==> config.mk <==
export PLATFORM = asap7
export DESIGN_NAME = bcd_scan_display
export DESIGN_NICKNAME = d
export VERILOG_FILES = /design/src/rtl/bcd_scan_display_pkg.sv /design/src/rtl/bcd_scan_display_bcd_to_seg7.sv /design/src/rtl/bcd_scan_display.sv
export SDC_FILE = /design/constraint.sdc
export NUM_CORES = 1
export LEC_CHECK = 0
export ABC_AREA = 1
export BUFFER_PORTS_ARGS = -buffer_cell BUFx3_ASAP7_75t_R
export CAP_MARGIN = 5
export CELL_PAD_IN_SITES_DETAIL_PLACEMENT = 0
export CELL_PAD_IN_SITES_GLOBAL_PLACEMENT = 1
export CORE_UTILIZATION = 50
export CORNER = BC
export CTS_CLUSTER_DIAMETER = 20
export DETAILED_ROUTE_END_ITERATION = 10
export PLACE_DENSITY_LB_ADDON = 0.1
export SYNTH_ARGS = -nofsm -noshare
export SYNTH_HDL_FRONTEND = slang
export SYNTH_HIERARCHICAL = 1
export SYNTH_MINIMUM_KEEP_SIZE = 0
export SYNTH_SLANG_ARGS = --single-unit
export TNS_END_PERCENT = 1
==> constraint.sdc <==
# times in ps, capacitances in fF
create_clock -name clk -period 680 [get_ports clk]
set_input_delay 204 -clock clk [delete_from_list [all_inputs] [get_ports clk]]
set_output_delay 204 -clock clk [all_outputs]
set_load 2 [all_outputs]
==> src/rtl/bcd_scan_display_pkg.sv <==
`default_nettype none
// ============================================================================
//  Module      : bcd_scan_display_pkg
//  Description : Shared types and segment constants for the BCD scan display.
//  Revision    : 1.0 - initial release
// ============================================================================
package bcd_scan_display_pkg;

    localparam int NUM_DIGITS = 4;
    localparam int DP_DIGIT   = 2;

    typedef logic [3:0] bcd_t;
    typedef logic [6:0] seg_t;

    typedef enum logic {
        MODE_TIMER     = 1'b0,
        MODE_STOPWATCH = 1'b1
    } mode_e;

    // Active-low {g,f,e,d,c,b,a}
    localparam seg_t SEG_DIGIT [10] = '{
        7'h40, 7'h79, 7'h24, 7'h30, 7'h19,
        7'h12, 7'h02, 7'h78, 7'h00, 7'h10
    };
    localparam seg_t SEG_DASH = 7'h3F;
    localparam seg_t SEG_OFF  = 7'h7F;

endpackage
`default_nettype wire

==> src/rtl/bcd_scan_display_bcd_to_seg7.sv <==
`default_nettype none
// ============================================================================
//  Module      : bcd_to_seg7
//  Description : BCD digit to active-low 7-segment pattern; non-BCD shows dash.
//  Revision    : 1.0 - initial release
// ============================================================================
module bcd_to_seg7
    import bcd_scan_display_pkg::*;
(
    input  logic [3:0] bcd_i,
    output logic [6:0] seg_o
);

    always_comb begin
        seg_o = SEG_DASH;
        case (bcd_i)
            4'd0:    seg_o = SEG_DIGIT[0];
            4'd1:    seg_o = SEG_DIGIT[1];
            4'd2:    seg_o = SEG_DIGIT[2];
            4'd3:    seg_o = SEG_DIGIT[3];
            4'd4:    seg_o = SEG_DIGIT[4];
            4'd5:    seg_o = SEG_DIGIT[5];
            4'd6:    seg_o = SEG_DIGIT[6];
            4'd7:    seg_o = SEG_DIGIT[7];
            4'd8:    seg_o = SEG_DIGIT[8];
            4'd9:    seg_o = SEG_DIGIT[9];
            default: seg_o = SEG_DASH;
        endcase
    end

endmodule
`default_nettype wire

==> src/rtl/bcd_scan_display.sv <==
`default_nettype none
// ============================================================================
//  Module      : bcd_scan_display
//  Description : 4-digit multiplexed common-anode 7-segment driver with
//                per-frame snapshot, leading-zero blank, blink and guard time.
//  Revision    : 1.0 - initial release
// ============================================================================
module bcd_scan_display
    import bcd_scan_display_pkg::*;
#(
    parameter int SCAN_PERIOD  = 100_000,
    parameter int GUARD_CYCLES = 2,
    parameter int BLINK_FRAMES = 125
)
(
    input  logic       clk,
    input  logic       rst,
    input  logic       mode,
    input  logic [3:0] minh,
    input  logic [3:0] minl,
    input  logic [3:0] sech,
    input  logic [3:0] secl,
    input  logic [3:0] s1h,
    input  logic [3:0] s1l,
    input  logic [3:0] s100h,
    input  logic [3:0] s100l,
    input  logic       lz_blank,
    input  logic       blink_en,
    output logic [3:0] an,
    output logic [6:0] seg,
    output logic       dp
);

    localparam int CNT_W = (SCAN_PERIOD > 1) ? $clog2(SCAN_PERIOD) : 1;
    localparam int FRM_W = $clog2(BLINK_FRAMES + 1);
    localparam int SEL_W = $clog2(NUM_DIGITS);

    localparam logic [CNT_W-1:0] CNT_LAST  = CNT_W'(SCAN_PERIOD - 1);
    localparam logic [CNT_W-1:0] CNT_ONE   = CNT_W'(1);
    localparam logic [CNT_W-1:0] CNT_GUARD = CNT_W'(GUARD_CYCLES);
    localparam logic [FRM_W-1:0] FRM_LAST  = FRM_W'(BLINK_FRAMES - 1);
    localparam logic [FRM_W-1:0] FRM_ONE   = FRM_W'(1);
    localparam logic [SEL_W-1:0] SEL_LAST  = SEL_W'(NUM_DIGITS - 1);
    localparam logic [SEL_W-1:0] SEL_ONE   = SEL_W'(1);
    localparam logic [SEL_W-1:0] SEL_DP    = SEL_W'(DP_DIGIT);

    logic [CNT_W-1:0] cnt_q,     cnt_d;
    logic [SEL_W-1:0] sel_q,     sel_d;
    logic [FRM_W-1:0] frame_q,   frame_d;
    logic             blink_q,   blink_d;
    logic             started_q, started_d;
    bcd_t             snap_q [NUM_DIGITS];
    bcd_t             snap_d [NUM_DIGITS];

    logic [3:0]       an_q,  an_d;
    seg_t             seg_q, seg_d;
    logic             dp_q,  dp_d;

    bcd_t             live   [NUM_DIGITS];
    bcd_t             cur_digit;
    seg_t             cur_pattern;
    logic             tick;
    logic             frame_end;
    logic             anode_on;

    // Digit 0 is the rightmost position on the display.
    always_comb begin
        if (mode_e'(mode) == MODE_STOPWATCH) begin
            live[0] = s100l;
            live[1] = s100h;
            live[2] = s1l;
            live[3] = s1h;
        end else begin
            live[0] = secl;
            live[1] = sech;
            live[2] = minl;
            live[3] = minh;
        end
    end

    always_comb begin
        tick      = (cnt_q == CNT_LAST);
        frame_end = tick && (sel_q == SEL_LAST);

        cnt_d     = tick ? '0 : cnt_q + CNT_ONE;
        sel_d     = sel_q;
        if (tick) begin
            sel_d = (sel_q == SEL_LAST) ? '0 : sel_q + SEL_ONE;
        end
        started_d = started_q | tick;

        snap_d = snap_q;
        if (frame_end) begin
            snap_d = live;
        end

        // Holding blink state at zero while disabled guarantees a visible restart.
        frame_d = frame_q;
        blink_d = blink_q;
        if (!blink_en) begin
            frame_d = '0;
            blink_d = 1'b0;
        end else if (frame_end) begin
            if (frame_q == FRM_LAST) begin
                frame_d = '0;
                blink_d = ~blink_q;
            end else begin
                frame_d = frame_q + FRM_ONE;
            end
        end
    end

    bcd_to_seg7 u_dec (
        .bcd_i (cur_digit),
        .seg_o (cur_pattern)
    );

    // Outputs are derived from the state being loaded on this edge.
    always_comb begin
        cur_digit = snap_d[sel_d];
        anode_on  = started_d && (cnt_d >= CNT_GUARD) && !blink_d;
        an_d      = anode_on ? ~(4'b0001 << sel_d) : 4'b1111;
        seg_d     = cur_pattern;
        if ((sel_d == SEL_LAST) && (cur_digit == 4'd0) && lz_blank) begin
            seg_d = SEG_OFF;
        end
        dp_d      = !(anode_on && (sel_d == SEL_DP));
    end

    always_ff @(posedge clk) begin
        if (rst) begin
            cnt_q     <= '0;
            sel_q     <= '0;
            frame_q   <= '0;
            blink_q   <= 1'b0;
            started_q <= 1'b0;
            snap_q    <= '{default: 4'd0};
            an_q      <= 4'b1111;
            seg_q     <= SEG_OFF;
            dp_q      <= 1'b1;
        end else begin
            cnt_q     <= cnt_d;
            sel_q     <= sel_d;
            frame_q   <= frame_d;
            blink_q   <= blink_d;
            started_q <= started_d;
            snap_q    <= snap_d;
            an_q      <= an_d;
            seg_q     <= seg_d;
            dp_q      <= dp_d;
        end
    end

    assign an  = an_q;
    assign seg = seg_q;
    assign dp  = dp_q;

endmodule
`default_nettype wire

Yosys cells after proc, flatten, opt, wreduce, memory -nomap -nowiden
Memory sizes are Yosys's and may differ from the RTL's. A register that Yosys moved wholly into a read port is not among the register bits.
Cells that the tools add are included.

storage, ports and cells
  bits in registers = 49
  memories = 1
  input port bits = 37
  word-level logic and storage cells = 53
  output and inout bits = 12
  memory bits (read-only) = 112

memories
  name             words  bits a word  read ports  clocked after memory_dff  write ports  line                                source
  (no name shown)  16     7            1           1                         0            bcd_scan_display_bcd_to_seg7.sv:16  case (bcd_i)

cells by class
  $add $sub $neg = 3
  order comparisons = 2
  equal/unequal tests = 5
  reduce and logical (&&, ||, !) cells = 12
  muxes and demuxes = 12
  bitwise operators = 6
  shift operators = 1

operator list
  kind                                                                     count
  16-bit 2-to-1 mux                                                        2
  17-bit by 1-bit adder with 17-bit output (second input constant)         1
  17-bit equality test (second input constant)                             1
  17-bit by 2-bit >= comparator with 1-bit output (second input constant)  1
  17-bit 2-to-1 mux                                                        1
  4-bit binary-select mux with 2-bit select                                1
  4-bit 2-to-1 mux                                                         2
  7-bit by 1-bit adder with 7-bit output (second input constant)           1
  7-bit equality test (second input constant)                              1
  7-bit 2-to-1 mux                                                         1
  2-bit equality test (second input constant)                              3
  1-bit logical AND                                                        6
  2-bit OR reduction                                                       3
  4-bit logical NOT                                                        1
  2-bit 2-to-1 mux                                                         2
  4-bit NOT                                                                1
  1-bit by 2-bit << shifter with 4-bit output (first input constant)       1
  3-bit >= comparator (second input constant)                              1
  1-bit 2-to-1 mux                                                         3
  1-bit NOT                                                                3
  2-bit NOT with 3-bit output                                              1
  2-bit by 1-bit adder with 2-bit output (second input constant)           1
  1-bit logical NOT                                                        2
  1-bit bitwise OR                                                         1

Depth between registers and ports, before layout
Gate-level depths: netlist of the first run.

  depth after elaboration = 11
  mapped depth = 20
  mapped depth without buffers = 19

Modules after synthesis
The synthesis of the first run kept the hierarchy.

by module, submodules not included
  module            sequential area each (um^2)  area each (um^2)  times used  cells each
  bcd_scan_display  16.330                       50.884            1           414
  bcd_to_seg7       0.000                        2.668             1           25

Worst setup path after synthesis of the first run
Ideal clock, no wire load.

  kind = input -> register
  start = input port mode
  end = register seg_q[0] (netlist: seg[0])
  arrival time = 393.9 ps
  setup time = 14.3 ps
  path slack = 271.8 ps
  stages = 12
  required time = 665.7 ps
  path buffers = 2
  cells stage by stage = INVx1 > BUFx2 > AO21x1 > NAND3x1 > AOI21x1 > OAI21x1 > NAND2x2 > BUFx4f > OR3x4 > NAND2x2 > INVx1 > NAND2x1

on the way
  word-level cells in the longest chain between the ends = 9

ends and longest elaborated chain
  what                                                      line                     source
  from (decl)                                               bcd_scan_display.sv:18   input logic mode,
  16-bit 2-to-1 mux (*)                                     bcd_scan_display.sv:68   if (mode_e'(mode) == MODE_STOPWATCH) begin
  16-bit 2-to-1 mux (*)                                     bcd_scan_display.sv:93   if (frame_end) begin
  4-bit binary-select mux with 2-bit select (*)             bcd_scan_display.sv:120  cur_digit = snap_d[sel_d];
  4-bit 2-to-1 mux (implied by the code) (*) (2 in series)  bcd_scan_display.sv:120
  net cur_digit[0]                                          bcd_scan_display.sv:60   bcd_t cur_digit;
  4-bit logical NOT                                         bcd_scan_display.sv:124  if ((sel_d == SEL_LAST) && (cur_digit == 4'd0) && lz_blank) begin
  1-bit logical AND (2 in series)                           bcd_scan_display.sv:124
  2-bit OR reduction (no source line)                       -
  to (decl)                                                 bcd_scan_display.sv:56   seg_t seg_q, seg_d;

The timed path passes the listed nets; every way through them passes the cells marked *. The select of a mux whose other input is x is not followed.
A chain may end at the register's enable or synchronous reset.

Final worst setup path of the first run
  start = register sel_q[0]
  end = register seg_q[0] (netlist: seg[0])

on the way
  word-level cells in the longest chain between the ends = 11
  elaborated cells on any way between the ends = 15
  classes of those cells = add/sub (1); eq/ne (2); mux (6); bitwise (1); reduce/logical (5)

ends and longest elaborated chain
  what                                                                           line                                            source
  from (decl)                                                                    bcd_scan_display.sv:48                          logic [SEL_W-1:0] sel_q, sel_d;
  from (signal assigned)                                                         bcd_scan_display.sv:143                         sel_q <= sel_d;
  2-bit by 1-bit adder with 2-bit output or 2-bit equality test (tied branches)  bcd_scan_display.sv:88, bcd_scan_display.sv:83
  2-bit 2-to-1 mux                                                               bcd_scan_display.sv:88                          sel_d = (sel_q == SEL_LAST) ? '0 : sel_q + SEL_ONE;
  2-bit 2-to-1 mux                                                               bcd_scan_display.sv:87                          if (tick) begin
  2-bit NOT with 3-bit output (implied by the code)                              bcd_scan_display.sv:120
  4-bit binary-select mux with 2-bit select (*)                                  bcd_scan_display.sv:120
  4-bit 2-to-1 mux (implied by the code) (*) (2 in series)                       bcd_scan_display.sv:120
  net cur_digit[2]                                                               bcd_scan_display.sv:60
  4-bit logical NOT                                                              bcd_scan_display.sv:124
  1-bit logical AND (2 in series)                                                bcd_scan_display.sv:124
  2-bit OR reduction (no source line)                                            -

Marked as above.

==> metrics.csv, run 1 <==
stage,metric,value,unit
logic_synthesis,synth_cells,439,
logic_synthesis,ys_seq_area_frac,0.305,
sta,rsz0062_at_grt,false,
setup_path,endpoint_kind,flop,
setup_path,crit_chain,NOR2x1 -> INVx1 -> NOR2x2 -> AO21x1 -> INVx6 -> AOI21x1 -> NAND2x1 -> AND2x2 -> INVx2 -> OR3x4 -> NAND2x2 -> INVx1 -> NAND2x1,
route,drt_iter0_drc,46,
layout,drive_above_1_share,0.294,
die,start_util,0.506,
route,routed_wl,851,µm
die,die_w,12.3,µm
sta,fin_setup_tns,0,ps
route,viasPerCell,6.06,
route,wire_per_inst,1.53,µm
sta,fin_crit_sh,0.656,
logic_synthesis,synth-warning-count,33,
global_route,grt_max_degree,24,
clocking,postCtsSetupBuffers,0,
logic_synthesis,synthFlopType,DFFHQNx1,
layout,area_delta_synth_final,10.5,%
setup_path,cp.depth,13,
setup_path,path_class,flop to flop,
clocking,cts_tree,built,
route,drtAntennaViolNets,0,
sta,hold_viol_final,0,
logic_synthesis,async_reset_ff_frac,0,
sta,clock-skew-final,6.81,ps
clocking,cts_htree_levels,2,
clocking,ctsResizeCount,0,
die,die_area,152,µm²
route,via_count,3364,
pwr,total_power,0.215,mW
clocking,clockRootBuffer,BUFx2,
placed_design,io_buffers,48,
die,io_pins,49,
pwr,p_per_area,3640,nW/µm²
global_route,gr-usage-all-layers,0.0725,
logic_synthesis,synth.largest_area_cell,DFFHQNx1,
global_route,gr-total-overflow,0,
pwr,peakVddDrop,1.61,mV
placed_design,finalWeightedCongestion,0.537,
hold_path,hold_depth,1,
sta,slew_viol_final,0,
setup_path,max_stage_delay,88,ps
outcome,status,completed,
setup_path,rr_worst_depth,13,
pwr,switching_share,0.256,
pwr,share_comb_of_total_power,0.104,
die,core-area,106,µm²
pwr,p_seq_frac,0.582,
pwr,p_leak,37.6,nW
logic_synthesis,synth.cell_area,53.6,µm²
setup_path,required,717,ps
clocking,numCtsBuffers,5,
logic_synthesis,synthTopCellsByArea,"DFFHQNx1, AOI21x1, NAND2x1, NOR2x1, AND2x2",
setup_path,critPathBufInv,4,
setup_path,critical-path-top-delay-family,simple AND/OR/NAND/NOR gates,
global_route,grt_pass1_wl,1.46,mm
layout,finalNetCount,515,
logic_synthesis,ys_ff_latch,56,
logic_synthesis,synth_fp_nets,476,
setup_path,cp-start-kind,flop,
job,drv_cap,0,
logic_synthesis,synth_cell_type_count,35,
clocking,clk_pin_slew,43,ps
route,drc,0,
die,rows,38,
setup_path,crit_arrival,483,ps
placed_design,dp_hpwl,681,µm
sta,setup_violations,0,
setup_path,cp_max_fo,20,
die,dieHeight,12.3,µm
logic_synthesis,avgSynthCellArea,0.122,µm²
sta,layout_min_cycle_time,446,ps
setup_path,cpMaxStageDelayCell,INVx1,
clocking,cts.sinks,56,
sta,tightestPinTransition,158,ps
global_route,grt_pass1_vias,3227,
pwr,clkPwrFrac,0.314,
route,first_pass_iters,2,
clocking,ctsHoldBuffers,0,
pwr,p_int,0.160,mW
clocking,clk_path_buf_depth,2,
hold_path,hp-class,flop to flop,
sta,fmax,2240,MHz
layout,diodes,0,
sta,relSlewSlack,0.505,
logic_synthesis,yosys.area.top_type_share,0.305,
pwr,p_sw,0.0550,mW
clocking,clk_latency,47,ps
==> power groups by stage <==
stage | Clock [mW] | Combinational, mW | Sequential, mW
5_1_grt | 0.0725 | 0.0235 | 0.125
2_1_floorplan | 0 | 0.0144 | 0.130
3_5_place_dp | 0 | 0.0226 | 0.130
4_1_cts | 0.0690 | 0.0226 | 0.125
6_report | 0.0676 | 0.0224 | 0.125
3_3_place_gp | 0 | 0.0225 | 0.130
==> placed cells by master, fill, tap and decap left out <==
cell | Yosys | routed
INVx3 | 1 | 1
AND3x1 | 16 | 16
NOR2x1 | 41 | 41
NOR3x1 | 6 | 6
OA21x2 | 6 | 6
NOR3x2 | 1 | 1
XOR2x2 | 13 | 13
INVx6 | 1 | 2
OR3x4 | 1 | 1
OAI22x1 | 1 | 1
XNOR2x2 | 2 | 2
AND2x2 | 40 | 40
OR5x1 | 3 | 3
INVx2 | 4 | 4
AND4x1 | 5 | 5
OAI21x1 | 25 | 25
AOI211x1 | 2 | 2
BUFx12 | 0 | 1
BUFx3 | 2 | 48
BUFx2 | 8 | 5
NAND2x2 | 9 | 9
AO21x1 | 22 | 22
NAND3x1 | 20 | 20
INVx4 | 2 | 2
AO22x2 | 1 | 1
NOR2x2 | 2 | 2
INVx5 | 0 | 1
OR4x1 | 2 | 2
AOI21x1 | 34 | 34
NAND2x1 | 42 | 42
AOI221x1 | 1 | 1
OR2x2 | 2 | 2
DFFHQNx1 | 56 | 56
OR3x1 | 1 | 1
INVx1 | 61 | 61
==> cells in the mapped netlist, types with 3 or more instances <==
library cell / instances
NAND3x1: 20
NAND2x1: 42
BUFx6f: 5
BUFx2: 8
NAND2x2: 9
AOI21x1: 34
NOR2x1: 41
NOR3x1: 6
AO21x1: 22
XOR2x2: 13
DFFHQNx1: 56
OAI21x1: 25
AND2x2: 40
AND3x1: 16
OR5x1: 3
INVx1: 61
INVx2: 4
OA21x2: 6
AND4x1: 5
==> cells by family (layout without fill, tap and decap cells) <==
family	count (synthesis)	after routing	synth area share
xor+xnor	15	15	0.0449
buf+inv	85	125	0.0909
flops	56	56	0.305
compound gates	92	92	0.192
simple gates	191	191	0.368
==> layer usage <==
| layer | vias to the layer above | track usage | wire length (µm) |
|---|---|---|---|
| M2 | 1756 | 0.182 | 402 |
| M1 | 1474 | - | - |
| M4 | 19 | 0.0262 | 62 |
| M6 | 0 | 0 | 0 |
| M7 | - | 0 | 0 |
| M5 | 0 | 0.0200 | 22 |
| M3 | 115 | 0.128 | 364 |
==> flip-flops by register name, indices dropped and copies added, names as in the netlist <==
register / count
an: 4
blink_q: 1
cnt_q: 17
dp: 1
frame_q: 7
seg: 7
sel_q: 2
snap_q: 16
started_q: 1
==> path summary, 6_finish.rpt <==
| path | startpoint | slack (ps) | endpoint |
|---|---|---|---|
| worst max-delay path | sel_q[0] | 234 | seg[0] |
| worst min register to register | frame_q[6] | 45 | frame_q[6] |
| worst min-delay path | frame_q[6] | 45 | frame_q[6] |
| worst max register to register | sel_q[0] | 234 | seg[0] |
==> through the flow <==
step / cells / cell area [µm²] / setup slack [ps] / util / hold slack [ps]
after floorplan: 439 / 53.6 / 272 / - / 40.3
after global placement: 547 / 58.4 / 232 / 0.552 / 41.8
after detailed placement: 547 / 58.4 / 229 / 0.552 / 41.3
after CTS: 555 / 59.2 / 233 / 0.559 / 44.8
after global routing: 555 / 59.2 / 220 / 0.559 / 46.4
final: 555 / 59.2 / 234 / 0.559 / 44.7
==> final cells by class <==
class	count	area, µm²
well taps	76	2.22
clock buffers	6	0.598
inverters	69	3.27
fillers	583	46.6
repair buffers	48	4.20
clock inverters	2	0.219
multi-input cells	298	32.4
flip-flops and latches	56	16.3
Note: power is estimated with default switching activity, not from simulation.
==> run 2, diff against run 1 <==
--- a/config.mk
+++ b/config.mk
@@ -10,7 +10,7 @@
 export CAP_MARGIN = 5
 export CELL_PAD_IN_SITES_DETAIL_PLACEMENT = 0
 export CELL_PAD_IN_SITES_GLOBAL_PLACEMENT = 1
-export CORE_UTILIZATION = 50
+export CORE_UTILIZATION = 42
 export CORNER = BC
 export CTS_CLUSTER_DIAMETER = 20
 export DETAILED_ROUTE_END_ITERATION = 10
==> constraint.sdc (replaced) <==
# times in ps, capacitances in fF
create_clock -name clk -period 390 [get_ports clk]
set_input_delay 117 -clock clk [delete_from_list [all_inputs] [get_ports clk]]
set_output_delay 117 -clock clk [all_outputs]
set_load 2 [all_outputs]
==> run 2 against run 1 <==
Effect of this change:
- clock power is 55% higher
- utilization is 8.0 points lower
- critical path depth is 2 higher
- final cell count is 1.8% higher
- worst setup slack worse by 200 ps
- critical endpoint unchanged
- global-route usage is 0.60 points lower
- sequential power is 74% higher
- count of clock-buffer cells in the layout is 1 lower
- combinational power is 75% higher
- via count is 0.33% lower
- clock skew is 3.7 ps lower
- routed wire length is 6.5% higher
==> metrics.csv, run 2 (synthesis gave the netlist of run 1 again) <==
stage,metric,value,unit,change
outcome,status,completed,,unchanged
layout,finalNetCount,520,,was 515
placed_design,io_buffers,48,,unchanged
sta,fin_crit_sh,0.910,,was 0.656
layout,regMostFlops,cnt_q,,unchanged
clocking,clk_pin_slew,23,ps,was 43 ps
clocking,clk_path_buf_depth,2,,unchanged
layout,diodes,0,,unchanged
setup_path,path_class,flop to flop,,unchanged
layout,layout_commonest_cell,INVx1,,unchanged
route,routed_wl,906,µm,was 851 µm
sta,rsz0062_at_grt,false,,unchanged
sta,slew_viol_final,0,,unchanged
die,die_w,13.3,µm,was 12.3 µm
die,dieHeight,13.3,µm,was 12.3 µm
placed_design,placed_cells,558,,was 547
layout,largest_register_ffs,17,,unchanged
setup_path,required,425,ps,was 717 ps
clocking,cts_tree,built,,unchanged
die,io_pins,49,,unchanged
die,start_util,0.431,,was 0.506
route,drtAntennaViolNets,0,,unchanged
setup_path,cp-start-kind,flop,,unchanged
placed_design,finalWeightedCongestion,0.527,,was 0.537
route,wire_per_inst,1.60,µm,was 1.53 µm
hold_path,hold_depth,1,,unchanged
hold_path,min_from,frame_q[6],,unchanged
setup_path,crit_arrival,390,ps,was 483 ps
clocking,clockRootBuffer,BUFx4,,was BUFx2
sta,clock-skew-final,3.14,ps,was 6.81 ps
global_route,gr-usage-all-layers,0.0665,,was 0.0725
clocking,postCtsSetupBuffers,0,,unchanged
route,drc,0,,unchanged
clocking,cts.sinks,56,,unchanged
setup_path,r2r-start,cnt_q[9],,was sel_q[0]
setup_path,r2r_end,seg[0],,unchanged
die,rows,41,,was 38
die,core-area,124,µm²,was 106 µm²
layout,reg_top3,"cnt_q: 17 flops, snap_q: 16 flops",,unchanged
route,drt_iter0_drc,65,,was 46
sta,hold_viol_final,0,,unchanged
sta,relSlewSlack,0.708,,was 0.505
global_route,grt_pass1_wl,1.53,mm,was 1.46 mm
layout,drive_above_1_share,0.300,,was 0.294
setup_path,rr_worst_depth,15,,was 13
layout,fillerInstances,675,,was 583
sta,layout_min_cycle_time,355,ps,was 446 ps
clocking,numCtsBuffers,5,,unchanged
clocking,ctsResizeCount,0,,unchanged
placed_design,dp_hpwl,720,µm,was 681 µm
sta,setup_violations,0,,unchanged
route,via_count,3353,,was 3364
pwr,p_leak,38.0,nW,was 37.6 nW
clocking,clk_latency,45,ps,was 47 ps
layout,area_delta_synth_final,11.4,%,was 10.5%
pwr,peakVddDrop,3.26,mV,was 1.61 mV
setup_path,cp_max_fo,7,,was 20
layout,fin_util,0.480,,was 0.559
route,first_pass_iters,2,,unchanged
global_route,grt_pass1_vias,3306,,was 3227
sta,fmax,2820,MHz,was 2240 MHz
placed_design,post-place-ws,27.6,ps,was 229 ps
pwr,total_power,0.362,mW,was 0.215 mW
die,die_area,177,µm²,was 152 µm²
hold_path,hp-class,flop to flop,,unchanged
job,drv_cap,0,,unchanged
clocking,ctsHoldBuffers,0,,unchanged
sta,tightestPinTransition,93.4,ps,was 158 ps
global_route,grt_max_degree,24,,unchanged
setup_path,rrSetupSlack,35,ps,was 234 ps
layout,mostFrequentLayoutCells,"INVx1, DFFHQNx1, BUFx3",,unchanged
hold_path,worstHoldEndpoint,frame_q[6],,unchanged
global_route,gr-total-overflow,0,,unchanged
setup_path,endpoint_kind,flop,,unchanged
sta,fin_setup_tns,0,ps,unchanged
layout,fin_cells,565,,was 555
sta,worst_slack,35.0,ps,was 234 ps
route,viasPerCell,5.93,,was 6.06
pwr,p_per_area,6060,nW/µm²,was 3640 nW/µm²
clocking,cts_htree_levels,2,,unchanged
## run 2: cell count changes in the layout (fill, tap and decap cells not counted), sizes merged
| cell | delta |
|---|---|
| BUF | +4 |
## run 2: per-stage QoR
| stage | area, µm² | hold WS (ps) |
|---|---|---|
| after global placement | 59.0 | 41.8 |
| after CTS | 59.6 | 42.9 |
| after floorplan | 53.6 | 40.3 |
| after global routing | 59.6 | 45.9 |
| final | 59.6 | 42.7 |
| after detailed placement | 59.0 | 41.3 |
## run 2: per-layer routing
| metal | part of all wire | routed length [µm] | vias to the layer above | track usage |
|---|---|---|---|---|
| M7 | 0 | 0 | - | 0 |
| M6 | 0 | 0 | 0 | 0 |
| M5 | 0.020 | 18 | 0 | 0.0165 |
| M4 | 0.064 | 58 | 19 | 0.0271 |
| M3 | 0.42 | 383 | 95 | 0.117 |
| M2 | 0.49 | 446 | 1756 | 0.168 |
| M1 | - | - | 1483 | - |
## run 2: where the power goes
part           internal [mW]  switching, mW
registers              0.216        0.00144
clock network         0.0341         0.0707
logic                 0.0218         0.0175
total                  0.272         0.0897
## run 2: layout make-up
| type | instances | area, µm² | area share |
|---|---|---|---|
| flip-flops and latches | 56 | 16.3 | 0.274 |
| well taps | 82 | 2.39 | 0.0401 |
| clock buffers | 5 | 0.510 | 0.00856 |
| clock inverters | 2 | 0.146 | 0.00244 |
| repair buffers | 53 | 4.64 | 0.0778 |
| inverters | 69 | 3.27 | 0.0548 |
| multi-input cells | 298 | 32.4 | 0.543 |
## run 2: worst max-delay path: stages (launching register included)
cell and delay, ps:
DFFHQNx1 52, NOR2x1 29, NAND3x1 24, NOR2x1 19, NAND2x2 18, NOR2x2 16
AO21x1 46, INVx6 16, AOI21x1 10, NAND2x1 15, AND2x2 22, INVx2 13
OR3x4 35, NAND2x2 9, INVx1 7, NAND2x1 9
## run 2: worst max path at each step
stage | start | end | slack, ps | depth (start not counted)
floorplan | mode | seg[0] | 69 | 12
global placement | mode | seg[0] | 31 | 14
detailed placement | mode | seg[3] | 28 | 14
CTS | cnt_q[9] | seg[0] | 33 | 15
global route | cnt_q[9] | seg[0] | 20 | 15
finish | cnt_q[9] | seg[0] | 35 | 15
==> run 3, diff against run 2 <==
--- a/config.mk
+++ b/config.mk
@@ -8,13 +8,11 @@
 export ABC_AREA = 1
 export BUFFER_PORTS_ARGS = -buffer_cell BUFx3_ASAP7_75t_R
 export CAP_MARGIN = 5
-export CELL_PAD_IN_SITES_DETAIL_PLACEMENT = 0
-export CELL_PAD_IN_SITES_GLOBAL_PLACEMENT = 1
-export CORE_UTILIZATION = 42
+export CORE_UTILIZATION = 53
 export CORNER = BC
 export CTS_CLUSTER_DIAMETER = 20
 export DETAILED_ROUTE_END_ITERATION = 10
-export PLACE_DENSITY_LB_ADDON = 0.1
+export PLACE_DENSITY = 0.78
 export SYNTH_ARGS = -nofsm -noshare
 export SYNTH_HDL_FRONTEND = slang
 export SYNTH_HIERARCHICAL = 1
==> run 3 against run 2 <==
Effect of this change:
- first-iteration DRC count grew 60%
- clock power grew 32%
- worst setup slack lost 2.8 ps
- critical endpoint unchanged
==> metrics.csv, run 3 (synthesis gave the netlist of run 1 again) <==
stage,metric,value,unit,change
outcome,status,completed,,unchanged
setup_path,crit_chain,NOR2x1 -> NAND3x1 -> NOR2x1 -> NAND2x2 -> NOR2x2 -> AO21x1 -> INVx6 -> AOI21x1 -> NAND2x1 -> AND2x2 -> INVx2 -> OR3x4 -> NAND2x2 -> INVx1 -> NAND2x1,,unchanged
sta,rsz0062_at_grt,false,,unchanged
clocking,cts.sinks,56,,unchanged
setup_path,rrSetupSlack,32,ps,was 35 ps
die,start_util,0.551,,was 0.431
clocking,cts_tree,built,,unchanged
setup_path,rr_worst_depth,15,,unchanged
sta,relSlewSlack,0.613,,was 0.708
route,routed_wl,846,µm,was 906 µm
layout,diodes,0,,unchanged
die,dieHeight,12.1,µm,was 13.3 µm
clocking,numCtsBuffers,5,,unchanged
clocking,ctsResizeCount,0,,unchanged
route,wire_per_inst,1.52,µm,was 1.60 µm
clocking,clockRootBuffer,BUFx2,,was BUFx4
layout,drive_above_1_share,0.302,,was 0.300
layout,area_delta_synth_final,11.8,%,was 11.4%
placed_design,finalWeightedCongestion,0.564,,was 0.527
sta,tightestPinTransition,124,ps,was 93.4 ps
sta,worst_slack,32.2,ps,was 35.0 ps
sta,fin_crit_sh,0.918,,was 0.910
global_route,grt_pass1_wl,1.47,mm,was 1.53 mm
route,via_count,3446,,was 3353
layout,layout_commonest_cell,INVx1,,unchanged
setup_path,crit_arrival,390,ps,about the same
layout,largest_register_ffs,17,,unchanged
setup_path,cp-start-kind,flop,,unchanged
route,first_pass_iters,4,,was 2
die,die_w,12.1,µm,was 13.3 µm
hold_path,hold_depth,1,,unchanged
job,drv_cap,0,,unchanged
sta,layout_min_cycle_time,358,ps,was 355 ps
clocking,clk_pin_slew,36,ps,was 23 ps
sta,setup_violations,0,,unchanged
pwr,total_power,0.397,mW,was 0.362 mW
placed_design,post-place-ws,31.8,ps,was 27.6 ps
setup_path,path_class,flop to flop,,unchanged
setup_path,cp_max_fo,7,,unchanged
sta,fin_setup_tns,0,ps,unchanged
pwr,p_leak,38.5,nW,was 38.0 nW
setup_path,cpMaxStageDelayCell,DFFHQNx1,,unchanged
clocking,clk_latency,44,ps,was 45 ps
global_route,gr-total-overflow,0,,unchanged
layout,regMostFlops,cnt_q,,unchanged
layout,fin_cells,556,,was 565
sta,slew_viol_final,0,,unchanged
clocking,cts_htree_levels,2,,unchanged
global_route,gr-usage-all-layers,0.0751,,was 0.0665
layout,finalNetCount,521,,was 520
die,rows,36,,was 41
setup_path,endpoint_kind,flop,,unchanged
clocking,clk_path_buf_depth,2,,unchanged
global_route,grt_max_degree,23,,was 24
clocking,postCtsSetupBuffers,0,,unchanged
placed_design,io_buffers,48,,unchanged
pwr,peakVddDrop,2.41,mV,was 3.26 mV
sta,clock-skew-final,4.23,ps,was 3.14 ps
sta,fmax,2790,MHz,was 2820 MHz
die,io_pins,49,,unchanged
setup_path,r2r-start,cnt_q[9],,unchanged
route,drtAntennaViolNets,0,,unchanged
global_route,grt_pass1_vias,3321,,was 3306
placed_design,placed_cells,549,,was 558
route,drt_iter0_drc,104,,was 65
sta,worst_hold_slack,45.1,ps,was 42.7 ps
setup_path,max_stage_delay,55,ps,was 52 ps
setup_path,required,422,ps,was 425 ps
die,core-area,97.1,µm²,was 124 µm²
clocking,ctsHoldBuffers,0,,unchanged
die,die_area,145,µm²,was 177 µm²
placed_design,dp_hpwl,690,µm,was 720 µm
pwr,p_per_area,6640,nW/µm²,was 6060 nW/µm²
route,drc,0,,unchanged
hold_path,min_from,frame_q[1],,was frame_q[6]
sta,hold_viol_final,0,,unchanged
route,viasPerCell,6.20,,was 5.93
hold_path,hp-class,flop to flop,,unchanged
layout,fillerInstances,524,,was 675
hold_path,worstHoldEndpoint,frame_q[1],,was frame_q[6]
layout,mostFrequentLayoutCells,"INVx1, DFFHQNx1, BUFx3",,unchanged
layout,reg_top3,"cnt_q: 17 flops, snap_q: 16 flops",,unchanged
setup_path,r2r_end,seg[0],,unchanged
-- run 3: area by class of cell --
class,instances,area [µm²],share of cell area
clock buffers,7,1.04,0.0173
inverters,69,3.27,0.0546
multi-input cells,298,32.4,0.540
flip-flops and latches,56,16.3,0.273
well taps,72,2.10,0.0351
repair buffers,54,4.78,0.0799
-- run 3: where the power goes --
part / total [mW] / internal (mW) / switching (mW)
logic: 0.0403 / 0.0225 / 0.0178
clock network: 0.139 / 0.0695 / 0.0694
registers: 0.218 / 0.217 / 0.00148
-- run 3: per-stage QoR --
step	utilization	instance area, µm²
after floorplan	-	53.6
after global placement	0.606	58.8
after detailed placement	0.606	58.8
after CTS	0.617	59.9
after global routing	0.617	59.9
final	0.617	59.9
-- run 3: worst max-delay path, delay by kind of cell (launching register included) --
| kind | cells | cell delay [ps] |
|---|---|---|
| compound gates | 2 | 55 |
| buf+inv | 3 | 35 |
| flops | 1 | 55 |
| simple gates | 10 | 194 |
-- run 3: worst max-delay path by stage --
stage,from,to,slack [ps],depth (start not counted)
5_1_grt,cnt_q[9],seg[0],20,15
4_1_cts,cnt_q[9],seg[0],34,15
3_3_place_gp,mode,seg[3],39,16
6_report,cnt_q[9],seg[0],32,15
3_5_place_dp,mode,seg[3],32,16
2_1_floorplan,mode,seg[0],69,12
-- run 3: routing by layer --
layer | up-vias | track usage | wire (µm)
M5 | 0 | 0.0227 | 27
M3 | 125 | 0.141 | 387
M6 | 0 | 0 | 0
M4 | 27 | 0.0236 | 64
M1 | 1485 | - | -
M7 | - | 0 | 0
M2 | 1809 | 0.179 | 368
